File: src/rtl/vshift_lane_seq.sv
// Element-wise vector shift sequencer feeding a 64-bit doubleword shifter one lane at a time.
// Optional build macro VSHIFT_SEQ_FLUSH_EN adds a flush input that aborts RUN/DONE back to IDLE.
//
// state   | meaning
// S_IDLE  | ready for a request, shifter inputs held at zero
// S_DRIVE | current lane driven onto the shifter
// S_CAPTURE | registered shifter output written into the result lane (REG_SH_OUT=1 only)
// S_DONE  | result presented, waiting for out_ready
module vshift_lane_seq #(
    parameter int REG_SH_OUT = 0
) (
    input  logic        clk,
    input  logic        reset,
    input  logic        in_valid,
    output logic        in_ready,
    input  logic [1:0]  op,
    input  logic [1:0]  ww,
    input  logic [63:0] ra_data,
    input  logic [63:0] rb_data,
    output logic        out_valid,
    input  logic        out_ready,
    output logic [63:0] result,
    output logic [63:0] sh_data_in,
    output logic [6:0]  sh_amt,
    output logic        sh_data_tc,
    output logic        sh_sh_tc,
    output logic        sh_mode,
    input  logic [63:0] sh_data_out
`ifdef VSHIFT_SEQ_FLUSH_EN
    ,
    input  logic        flush
`endif
);

    typedef enum logic [1:0] {
        S_IDLE    = 2'd0,
        S_DRIVE   = 2'd1,
        S_CAPTURE = 2'd2,
        S_DONE    = 2'd3
    } state_t;

    localparam logic [1:0] OP_SLL  = 2'b00;
    localparam logic [1:0] OP_SRL  = 2'b01;
    localparam logic [1:0] OP_SRA  = 2'b10;
    localparam logic [1:0] OP_ROTL = 2'b11;

    state_t      state;
    logic [2:0]  lane;
    logic [1:0]  op_q;
    logic [1:0]  ww_q;
    logic [63:0] ra_q;
    logic [63:0] rb_q;
    logic [63:0] sh_q;

    logic [5:0]  lane_off;
    logic [63:0] e_raw;
    logic [5:0]  a_raw;
    logic [63:0] elem_zx;
    logic [63:0] elem_sx;
    logic [63:0] elem_rep;
    logic [6:0]  amt;
    logic [6:0]  amt_neg;
    logic [63:0] lane_mask;
    logic [2:0]  last_lane;
    logic        running;
    logic [63:0] cap_src;
    logic [63:0] merged;

    // Lane k starts at bit k*W, i.e. lane*8 scaled by the width code.
    assign lane_off  = {lane, 3'b000} << ww_q;
    assign e_raw     = ra_q >> lane_off;
    assign a_raw     = 6'(rb_q >> lane_off);
    assign last_lane = 3'((4'd8 >> ww_q) - 4'd1);
    assign running   = (state == S_DRIVE) || (state == S_CAPTURE);
    assign in_ready  = (state == S_IDLE);

    always_comb begin
        elem_zx   = 64'd0;
        elem_sx   = 64'd0;
        elem_rep  = 64'd0;
        amt       = 7'd0;
        lane_mask = 64'd0;
        case (ww_q)
            2'b00: begin
                elem_zx   = {56'd0, e_raw[7:0]};
                elem_sx   = {{56{e_raw[7]}}, e_raw[7:0]};
                elem_rep  = {8{e_raw[7:0]}};
                amt       = {4'd0, a_raw[2:0]};
                lane_mask = 64'h0000_0000_0000_00FF;
            end
            2'b01: begin
                elem_zx   = {48'd0, e_raw[15:0]};
                elem_sx   = {{48{e_raw[15]}}, e_raw[15:0]};
                elem_rep  = {4{e_raw[15:0]}};
                amt       = {3'd0, a_raw[3:0]};
                lane_mask = 64'h0000_0000_0000_FFFF;
            end
            2'b10: begin
                elem_zx   = {32'd0, e_raw[31:0]};
                elem_sx   = {{32{e_raw[31]}}, e_raw[31:0]};
                elem_rep  = {2{e_raw[31:0]}};
                amt       = {2'd0, a_raw[4:0]};
                lane_mask = 64'h0000_0000_FFFF_FFFF;
            end
            default: begin
                elem_zx   = e_raw;
                elem_sx   = e_raw;
                elem_rep  = e_raw;
                amt       = {1'b0, a_raw};
                lane_mask = 64'hFFFF_FFFF_FFFF_FFFF;
            end
        endcase
    end

    // Right shifts are requested as a negative two's-complement distance.
    assign amt_neg = 7'd0 - amt;

    always_comb begin
        sh_data_in = 64'd0;
        sh_amt     = 7'd0;
        sh_data_tc = 1'b0;
        sh_sh_tc   = 1'b0;
        sh_mode    = 1'b0;
        if (running) begin
            case (op_q)
                OP_SLL: begin
                    sh_data_in = elem_zx;
                    sh_amt     = amt;
                    sh_mode    = 1'b1;
                end
                OP_SRL: begin
                    sh_data_in = elem_zx;
                    sh_amt     = amt_neg;
                    sh_sh_tc   = 1'b1;
                    sh_mode    = 1'b1;
                end
                OP_SRA: begin
                    sh_data_in = elem_sx;
                    sh_amt     = amt_neg;
                    sh_sh_tc   = 1'b1;
                    sh_data_tc = 1'b1;
                    sh_mode    = 1'b1;
                end
                default: begin
                    sh_data_in = elem_rep;
                    sh_amt     = amt;
                end
            endcase
        end
    end

    assign cap_src = (REG_SH_OUT != 0) ? sh_q : sh_data_out;
    assign merged  = result | ((cap_src & lane_mask) << lane_off);

    always_ff @(posedge clk) begin
        if (reset) begin
            state     <= S_IDLE;
            lane      <= 3'd0;
            op_q      <= 2'd0;
            ww_q      <= 2'd0;
            ra_q      <= 64'd0;
            rb_q      <= 64'd0;
            sh_q      <= 64'd0;
            result    <= 64'd0;
            out_valid <= 1'b0;
        end else
`ifdef VSHIFT_SEQ_FLUSH_EN
        if (flush && (state != S_IDLE)) begin
            state     <= S_IDLE;
            lane      <= 3'd0;
            out_valid <= 1'b0;
        end else
`endif
        begin
            case (state)
                S_IDLE: begin
                    if (in_valid) begin
                        op_q   <= op;
                        ww_q   <= ww;
                        ra_q   <= ra_data;
                        rb_q   <= rb_data;
                        lane   <= 3'd0;
                        result <= 64'd0;
                        state  <= S_DRIVE;
                    end
                end
                S_DRIVE: begin
                    if (REG_SH_OUT != 0) begin
                        sh_q  <= sh_data_out;
                        state <= S_CAPTURE;
                    end else begin
                        result <= merged;
                        if (lane == last_lane) begin
                            state     <= S_DONE;
                            out_valid <= 1'b1;
                        end else begin
                            lane <= lane + 3'd1;
                        end
                    end
                end
                S_CAPTURE: begin
                    result <= merged;
                    if (lane == last_lane) begin
                        state     <= S_DONE;
                        out_valid <= 1'b1;
                    end else begin
                        lane  <= lane + 3'd1;
                        state <= S_DRIVE;
                    end
                end
                default: begin
                    if (out_ready) begin
                        out_valid <= 1'b0;
                        state     <= S_IDLE;
                    end
                end
            endcase
        end
    end

endmodule
File: config.mk
export PLATFORM = ihp-sg13g2
export DESIGN_NAME = vshift_lane_seq
export DESIGN_NICKNAME = d
export VERILOG_FILES = /design/src/rtl/vshift_lane_seq.sv
export SDC_FILE = /design/constraint.sdc
export NUM_CORES = 1
export LEC_CHECK = 0
export ABC_AREA = 1
export ABC_CLOCK_PERIOD_IN_PS = 4500
export BUFFER_PORTS_ARGS = -buffer_cell sg13g2_buf_1
export CORE_MARGIN = 22
export CORE_UTILIZATION = 45
export DETAILED_ROUTE_END_ITERATION = 10
export HOLD_SLACK_MARGIN = 0.05
export PLACE_DENSITY_LB_ADDON = 0.12
export SLEW_MARGIN = 20
export SYNTH_ARGS = -nofsm -noshare
export SYNTH_HDL_FRONTEND = slang
export SYNTH_SLANG_ARGS = --single-unit
File: constraint.sdc
create_clock -name clk -period 4.5 [get_ports clk]
set_input_delay 0.225 -clock clk [delete_from_list [all_inputs] [get_ports clk]]
set_output_delay 0.225 -clock clk [all_outputs]
set_load 0.01 [all_outputs]
==> results.yml, run 1 <==
logic_synthesis:
  avgSynthCellArea_sq_um: 12.9
  synth_sequential_area_ratio: 0.410
  ys_top_cells_by_count: "290 x a21oi_1, 250 x o21ai_1, 223 x nand2_1, 201 x inv_1, 178 x dfrbpq_1"
  synth-seq-cells: 178
  synth_area_leaders: "dfrbpq_1 41%, a21oi_1 12%, o21ai_1 11%, nand2_1 7.6%, inv_1 5.1%"
  netlist_instances: 1647
  syn_area_sq_mm: 0.0213
  synth_area_leader_cell: "dfrbpq_1"
  synth_flop_cell: "dfrbpq_1"
  yosys_warnings: 1
  synth_cell_type_count: 32
  synth.most_common_cell: "a21oi_1"
  share_of_yosys_cell_area_claimed_by_the_top_area_cell_type: 0.410
sta:
  drv_fanout: 1
  fin_tns_setup_ns: 0
  finalCriticalPeriod_ns: 3.12
  max_freq_mhz: 320
  clock_skew_ns: 0.00631
  timing.final.max_slew_violations: 0
  report.final.hold_viol_count: 0
  fin_hold_ws_ns: 0.0649
  timing_worst_slew_pin_value_ns: 0.304
  setup_ws_ns: 1.38
  slew-limit-headroom: 0.879
  finalSetupViolations: 0
  finalCritPeriodShare: 0.693
  rsz0062_at_grt: "false"
placement:
  detailed_place_hpwl_mm: 51.6
  dp_worst_setup_slack_ns: 1.84
  buffer_ports.inserted: 315
  post-place-cells: 2183
  finalWeightedCongestion: 0.592
  placedInstanceArea_sq_mm: 0.0246
global_routing:
  antenna_found_initial: 0
  grt_overflow: 0
  grt_max_degree: 17
  first_global_vias: 13000
  grt_first_pass_wirelength_mm: 91.8
  all_layer_global_routing_usage: 0.118
route:
  routed_wirelength_mm: 62.3
  antenna_violating_nets_post_route: 0
  route.detailed.vias_per_inst: 5.63
  firstDrtPassIters: 5
  drt-initial-drc-count: 907
  routed_wire_length_per_instance_um: 27.2
  post-route-drc-count: 0
  vias: 12900
clock_network:
  clk_pin_slew_worst_paths_ns: 0.03
  tritoncts.num_buffers: 49
  cts_tree: "built"
  clock_tree.buffer_depth: 3
  root_buffer: "buf_8"
  clkSinkCount: 178
  clk-insertion-delay-late_ns: 0.38
  htree_num_levels: 5
final_layout:
  antenna_cells_inserted: 0
  finalInstanceArea_sq_mm: 0.0269
  synthToLayoutAreaGrowth_pct: 26.5
  layout.cells.non_filler: 2289
  n_fill_cell: 2792
  final_nets: 2477
  layout-drive-gt1-share: 0.0384
worst_hold_path:
  worst_hold_path_type: "in -> reg"
  worst_hold_startpoint: "ra_data[11]"
  hold_path_depth: 3
  min_to: "ra_q[11]"
critical_path:
  critPathArrivalTime_ns: 2.90
  worst_r2r_endpoint: "ra_q[57]"
  worst_r2r_startpoint: "state[1]"
  cp-end-kind: "primary output"
  class_of_the_most_critical_setup_path: "reg -> out"
  setup.worst_path.start_class: "register"
  critPathMaxFanout: 8
  critPathRequiredTime_ns: 4.28
  reg2reg_setup_slack_ns: 2.29
  ff2ff_path_depth: 12
die:
  count_of_standard_cell_rows: 57
  total_die_area_sq_mm: 0.0683
  initial_core_util: 0.455
  floorplan.io_pins: 340
  die_width_um: 261
  coreArea_sq_mm: 0.0467
  floorplan.tapcells: 0
  die_ht_um: 261
status:
  violated_checks: "fanout limit"
  outcome: "complete, but fails checks"
power:
  irDropWorstVdd_mv: 2.88
  p_leak_uw: 1.35
  powerDensity_mw_per_mm2: 169
run:
  drv.max_cap_violation_count: 0
-- logic make-up after synthesis --
family / share of synthesized area
AND/OR/NAND/NOR: 0.198
AO/OA/AOI/OAI: 0.264
multiplexers: 0.00171
XOR/XNOR: 0.00136
buffers and inverters: 0.124
other: 0.000341
flip-flops: 0.410
-- sequential cells by signal (all words and copies together) (netlist names) --
name       count
state          2
result        64
op_q           2
ww_q           2
rb_q          40
out_valid      1
ra_q          64
lane           3
-- cell usage in the layout (no fill, tap or decap), drive strengths merged --
cell         instances
tiehi              178
nor3                20
nand4                1
xnor2                2
a22oi               50
a21oi              297
buf                542
and2                26
mux2                 2
nand3b               1
or2                  1
nor2               118
nor2b               53
nand2              229
inv                219
nand2b              25
o21ai              250
a21o                 6
dfrbpq             178
nand3               48
dlygate4sd3         43
-- worst max path at each step --
stage | start | endpoint | slack, ns | cells past startpoint
final | ww_q[1] | sh_data_in[11] | 1.38 | 18
after global routing | ww_q[1] | sh_data_in[11] | 1.11 | 18
after CTS | ww_q[1] | sh_data_in[11] | 1.43 | 18
after detailed placement | ww_q[1] | sh_data_in[11] | 1.84 | 18
after global placement | ww_q[1] | sh_data_in[11] | 1.87 | 18
after floorplan | ww_q[1] | sh_data_in[45] | 2.79 | 14
-- routing by layer --
layer | wire (um) | global-route usage
Metal5 | 74 | 0.000352
Metal4 | 2640 | 0.00298
Metal3 | 29000 | 0.195
Metal2 | 30600 | 0.282
-- repair_timing --
action,CTS,global route
hold buffers,38,5
resized for setup,0,0
endpoints found under the hold margin,41,5
setup buffers,0,0
-- layout make-up --
| type | count | area [sq um] | share of cell area |
|---|---|---|---|
| Clock inverter | 14 | 76.2 | 0.00283 |
| Tie cell | 178 | 1290 | 0.0480 |
| Timing Repair Buffer | 536 | 4280 | 0.159 |
| Multi-Input combinational cell | 1129 | 9910 | 0.368 |
| Inverter | 205 | 1130 | 0.0420 |
| Sequential cell | 178 | 8720 | 0.324 |
| Clock buffer | 49 | 1500 | 0.0559 |
-- power breakdown --
part | internal, uW | switching [uW]
logic | 215 | 428
registers | 2260 | 34.7
clock network | 1060 | 545
-- through the flow --
stage / total power (uW) / util
floorplan: 2720 / -
global placement: 2910 / 0.527
detailed placement: 2920 / 0.527
CTS: 4550 / 0.574
global route: 4710 / 0.576
finish: 4550 / 0.576
-- worst max-delay path, cell delays in order, from the launching register on --
cell      delay (ns)
dfrbpq_1        0.26
nor2_2          0.12
nand2_2         0.08
buf_1           0.18
buf_1           0.20
buf_1           0.21
buf_1           0.20
buf_1           0.18
nand2_1         0.07
o21ai_1         0.10
nand2_1         0.09
o21ai_1         0.11
a22oi_1         0.12
inv_1           0.08
nand2_1         0.08
a21oi_1         0.11
a21oi_1         0.06
a21oi_1         0.12
buf_1           0.14
(Power assumes the default switching activity.)
==> run 2, diff against run 1 <==
--- a/config.mk
+++ b/config.mk
@@ -6,7 +6,7 @@
 export NUM_CORES = 1
 export LEC_CHECK = 0
 export ABC_AREA = 1
-export ABC_CLOCK_PERIOD_IN_PS = 4500
+export ABC_CLOCK_PERIOD_IN_PS = 2800
 export BUFFER_PORTS_ARGS = -buffer_cell sg13g2_buf_1
 export CORE_MARGIN = 22
 export CORE_UTILIZATION = 45
==> constraint.sdc (replaced) <==
create_clock -name clk -period 2.8 [get_ports clk]
set_input_delay 0.14 -clock clk [delete_from_list [all_inputs] [get_ports clk]]
set_output_delay 0.14 -clock clk [all_outputs]
set_load 0.01 [all_outputs]
==> results.yml, run 2 (synthesized netlist as in run 1, its figures left out) <==
status:
  outcome: "complete, but fails checks"
  violated_checks: "fanout limit"
final_layout:
  regArea_sq_mm: 0.00872
  largest_registers: "ra_q: 64 flops, result: 64 flops, rb_q: 40 flops"
  synthToLayoutAreaGrowth_pct: 34.9
  finalInstanceArea_sq_mm: 0.0287
  antenna_cells_inserted: 0
  post-route-util: 0.614
  multi_input_area_sq_mm: 0.00992
  layout_common_cells: "499 x buf_1, 290 x a21oi_1, 250 x o21ai_1, 220 x nand2_1, 215 x inv_1"
  final_nets: 2601
  layout.cells.most_common: "buf_1"
  n_fill_cell: 2607
  layout-drive-gt1-share: 0.0489
route:
  post-route-drc-count: 0
  vias: 13500
  drt-initial-drc-count: 849
  routed_wirelength_mm: 64.7
  routed_wire_length_per_instance_um: 26.8
  firstDrtPassIters: 7
  antenna_violating_nets_post_route: 0
  route.detailed.vias_per_inst: 5.60
die:
  floorplan.tapcells: 0
  die_width_um: 261
  count_of_standard_cell_rows: 57
  coreArea_sq_mm: 0.0467
  total_die_area_sq_mm: 0.0683
  die_ht_um: 261
  floorplan.io_pins: 340
  initial_core_util: 0.455
clock_network:
  root_buffer: "buf_8"
  clock_tree.buffer_depth: 3
  htree_num_levels: 5
  clkSinkCount: 178
  cts_tree: "built"
  clk_pin_slew_worst_paths_ns: 0.04
  tritoncts.num_buffers: 49
  clk-insertion-delay-late_ns: 0.38
critical_path:
  setup.worst_path.start_class: "register"
  critPathRequiredTime_ns: 2.66
  cp-end-kind: "primary output"
  critPathMaxFanout: 8
  critPathArrivalTime_ns: 2.51
  ff2ff_path_depth: 9
  class_of_the_most_critical_setup_path: "reg -> out"
placement:
  detailed_place_hpwl_mm: 52.3
  placedInstanceArea_sq_mm: 0.0247
  buffer_ports.inserted: 315
  finalWeightedCongestion: 0.598
global_routing:
  all_layer_global_routing_usage: 0.122
  first_global_vias: 13300
  grt_overflow: 0
  grt_first_pass_wirelength_mm: 95.1
  grt_max_degree: 17
  antenna_found_initial: 0
sta:
  finalCritPeriodShare: 0.947
  finalSetupViolations: 0
  slew-limit-headroom: 0.810
  timing_worst_slew_pin_value_ns: 0.478
  finalCriticalPeriod_ns: 2.65
  report.final.hold_viol_count: 0
  clock_skew_ns: 0.0158
  max_freq_mhz: 377
  timing.final.max_slew_violations: 0
  drv_fanout: 1
power:
  irDropWorstVdd_mv: 5.28
  powerDensity_mw_per_mm2: 258
  p_leak_uw: 1.28
run:
  drv.max_cap_violation_count: 0
worst_hold_path:
  hold_path_depth: 4
  worst_hold_path_type: "in -> reg"
run 2: cell count changes in the layout (fill, tap and decap cells not counted), sizes merged:
cell / delta
buf: +32
dlygate4sd3: +92
run 2: power breakdown:
group | internal [uW] | switching, uW
logic | 428 | 710
registers | 3630 | 57.0
clock network | 1710 | 878
total | 5770 | 1650
run 2: worst paths after layout:
path                         from  slack, ns             end
setup / recovery          ww_q[1]       0.15  sh_data_in[39]
hold / removal    sh_data_out[44]       0.08      result[44]
setup reg to reg          ww_q[1]       0.74        state[1]
hold reg to reg         result[3]       0.28       result[3]
run 2: layout make-up:
type | instances | share of cell area
multi-input cells | 1129 | 0.346
repair buffers | 660 | 0.211
tie cells | 178 | 0.0450
flip-flops and latches | 178 | 0.304
inverters | 205 | 0.0394
clock buffers | 49 | 0.0524
clock inverters | 14 | 0.00265
run 2: worst max-delay path: stages, from the launching register on:
cell	delay, ns
dfrbpq_1	0.25
nor2_2	0.12
nand2_2	0.14
buf_1	0.11
buf_1	0.07
buf_1	0.13
o21ai_1	0.17
o21ai_1	0.09
inv_1	0.06
nand2_1	0.05
o21ai_1	0.09
nand3_1	0.11
nor2b_2	0.12
nand2_2	0.05
nand2_2	0.09
buf_2	0.14
buf_1	0.11
a21oi_1	0.09
buf_1	0.16
run 2: per-stage QoR:
| stage | hold slack, ns | instances | total power [uW] | setup TNS, ns | setup slack [ns] |
|---|---|---|---|---|---|
| after floorplan | 0.266 | 1824 | 4370 | 0 | 1.17 |
| after global placement | 0.271 | 2192 | 4680 | 0 | 0.449 |
| after detailed placement | 0.273 | 2192 | 4700 | 0 | 0.398 |
| after CTS | 0.0500 | 2380 | 7400 | 0 | 0.0306 |
| after global routing | 0.0538 | 2413 | 7690 | -0.0111 | -0.00965 |
| final | 0.0754 | 2413 | 7410 | 0 | 0.149 |
run 2: what timing repair did:
action                     4_1_cts  5_1_grt
setup endpoints to repair        1       57
hold endpoints to repair       127       10
resized for setup                1       20
gates cloned                     0        0
setup buffers                    0       23
pin swaps                        0       11
hold buffers                   125       10
run 2: routing by layer:
| metal | GRT usage | routed length, um | vias to the layer above |
|---|---|---|---|
| Metal1 | - | - | 6885 |
| Metal2 | 0.293 | 31600 | 6158 |
| Metal3 | 0.203 | 29800 | 450 |
| Metal4 | 0.00235 | 3240 | 11 |
| Metal5 | 0 | 68 | - |
==> run 3, diff against run 2 <==
--- a/config.mk
+++ b/config.mk
@@ -11,6 +11,7 @@
 export CORE_MARGIN = 22
 export CORE_UTILIZATION = 45
 export DETAILED_ROUTE_END_ITERATION = 10
+export GPL_TIMING_DRIVEN = 0
 export HOLD_SLACK_MARGIN = 0.05
 export PLACE_DENSITY_LB_ADDON = 0.12
 export SLEW_MARGIN = 20
==> results.yml, run 3 (synthesized netlist as in run 1, its figures left out) <==
die:
  die_ht_um: 261
  coreArea_sq_mm: 0.0467
  count_of_standard_cell_rows: 57
  total_die_area_sq_mm: 0.0683
  floorplan.io_pins: 340
  floorplan.tapcells: 0
  initial_core_util: 0.455
  die_width_um: 261
final_layout:
  antenna_cells_inserted: 0
  layout-drive-gt1-share: 0.109
  layout.cells.most_common: "buf_1"
  finalInstanceArea_sq_mm: 0.0309
  final_nets: 2720
  n_fill_cell: 2459
  post-route-util: 0.662
  synthToLayoutAreaGrowth_pct: 45.4
  layout_common_cells: "510 x buf_1, 257 x a21oi_1, 250 x o21ai_1, 216 x nand2_1, 215 x inv_1"
  largest_registers: "ra_q: 64 flops, result: 64 flops, rb_q: 40 flops"
  layout.cells.non_filler: 2532
power:
  irDropWorstVdd_mv: 8.76
  p_leak_uw: 1.20
  pwr_total_uw: 7730
  powerDensity_mw_per_mm2: 250
clock_network:
  clk-insertion-delay-late_ns: 0.38
  root_buffer: "buf_8"
  tritoncts.num_buffers: 49
  clock_tree.buffer_depth: 3
  clk_pin_slew_worst_paths_ns: 0.04
  cts_tree: "built"
  clkSinkCount: 178
  htree_num_levels: 5
worst_hold_path:
  worst_hold_path_type: "in -> reg"
sta:
  slew-limit-headroom: 0.869
  clock_skew_ns: 0.0121
  report.final.hold_viol_count: 0
  finalCritPeriodShare: 0.966
  setup_ws_ns: 0.0947
  rsz0062_at_grt: "true"
  finalCriticalPeriod_ns: 2.71
  drv_fanout: 1
  timing_worst_slew_pin_value_ns: 0.330
  finalSetupViolations: 0
  timing.final.max_slew_violations: 0
  max_freq_mhz: 370
critical_path:
  critPathMaxFanout: 8
  cp-end-kind: "primary output"
  setup.worst_path.start_class: "register"
  critPathArrivalTime_ns: 2.57
  class_of_the_most_critical_setup_path: "reg -> out"
  reg2reg_setup_slack_ns: 0.39
  critPathRequiredTime_ns: 2.66
route:
  route.detailed.vias_per_inst: 5.91
  routed_wire_length_per_instance_um: 31.4
  drt-initial-drc-count: 1218
  antenna_violating_nets_post_route: 0
  route.layer.metal2.wl_mm: 35.2
  dr_wl_metal4_mm: 7.80
  firstDrtPassIters: 5
  metal3RoutedLength_mm: 35.3
  post-route-drc-count: 0
  vias: 15000
  routed_wirelength_mm: 79.4
placement:
  detailed_place_hpwl_mm: 64.0
  buffer_ports.inserted: 314
  post-place-cells: 2265
  dp_worst_setup_slack_ns: -0.706
  placedInstanceArea_sq_mm: 0.0258
  finalWeightedCongestion: 0.600
run:
  drv.max_cap_violation_count: 0
global_routing:
  all_layer_global_routing_usage: 0.149
  antenna_found_initial: 0
  first_global_vias: 14500
  grt_first_pass_wirelength_mm: 113
  grt_overflow: 0
  grt_max_degree: 17
status:
  violated_checks: "fanout limit"
  outcome: "complete, but fails checks"
==> run 3: report_power, final <==
group	total, uW	internal (uW)	switching, uW
Clock	2620	1710	909
Sequential	3680	3630	54.6
Combinational	1430	574	853
==> run 3: final cells by class <==
class,count,area [sq um],share of cell area
clock inverter,14,76.2,0.00246
inverter,205,1130,0.0365
timing repair buffer,646,6470,0.209
clock buffer,49,1500,0.0486
buffer,133,1620,0.0524
sequential,178,8720,0.282
multi-input combinational,1129,10100,0.327
tie,178,1290,0.0418
==> run 3: critical path, cell delays in order (launching register included) <==
cell      delay, ns
dfrbpq_1       0.19
buf_8          0.09
inv_4          0.03
nor2_2         0.09
buf_8          0.09
buf_8          0.08
nand2_2        0.05
nand2_2        0.08
buf_8          0.09
buf_8          0.08
buf_8          0.08
buf_8          0.08
buf_8          0.08
buf_8          0.08
nor2_1         0.04
o21ai_1        0.14
nand3_1        0.13
nand2_2        0.07
nand2_2        0.14
buf_8          0.12
buf_4          0.08
a21oi_2        0.11
buf_1          0.14
==> run 3: metal layers <==
metal,GRT usage,share of wire
Metal5,0.00503,0.014
Metal4,0.0196,0.098
Metal3,0.239,0.44
Metal2,0.345,0.44
==> run 3: worst paths after layout <==
kind                                       from              to  cells past startpoint
worst max-delay path                    ww_q[0]  sh_data_in[45]                     22
worst min-delay path            sh_data_out[55]      result[55]                      4
worst max register to register          ww_q[1]      result[63]                     20
worst min register to register       result[13]      result[13]                      2
==> run 3: repair_timing <==
| item | CTS | global route |
|---|---|---|
| hold buffers | 124 | 1 |
| endpoints found under the setup margin | 130 | 59 |
| pin swaps | 31 | 46 |
| setup buffers | 43 | 37 |
| resized for setup | 136 | 62 |
| hold endpoints to repair | 126 | 1 |
==> run 3: per-stage QoR <==
stage / hold WS (ns) / setup TNS (ns)
after global routing: 0.0502 / -0.509
after detailed placement: 0.274 / -50.35
final: 0.0760 / 0
after global placement: 0.271 / 0
after CTS: 0.0501 / 0
after floorplan: 0.266 / 0
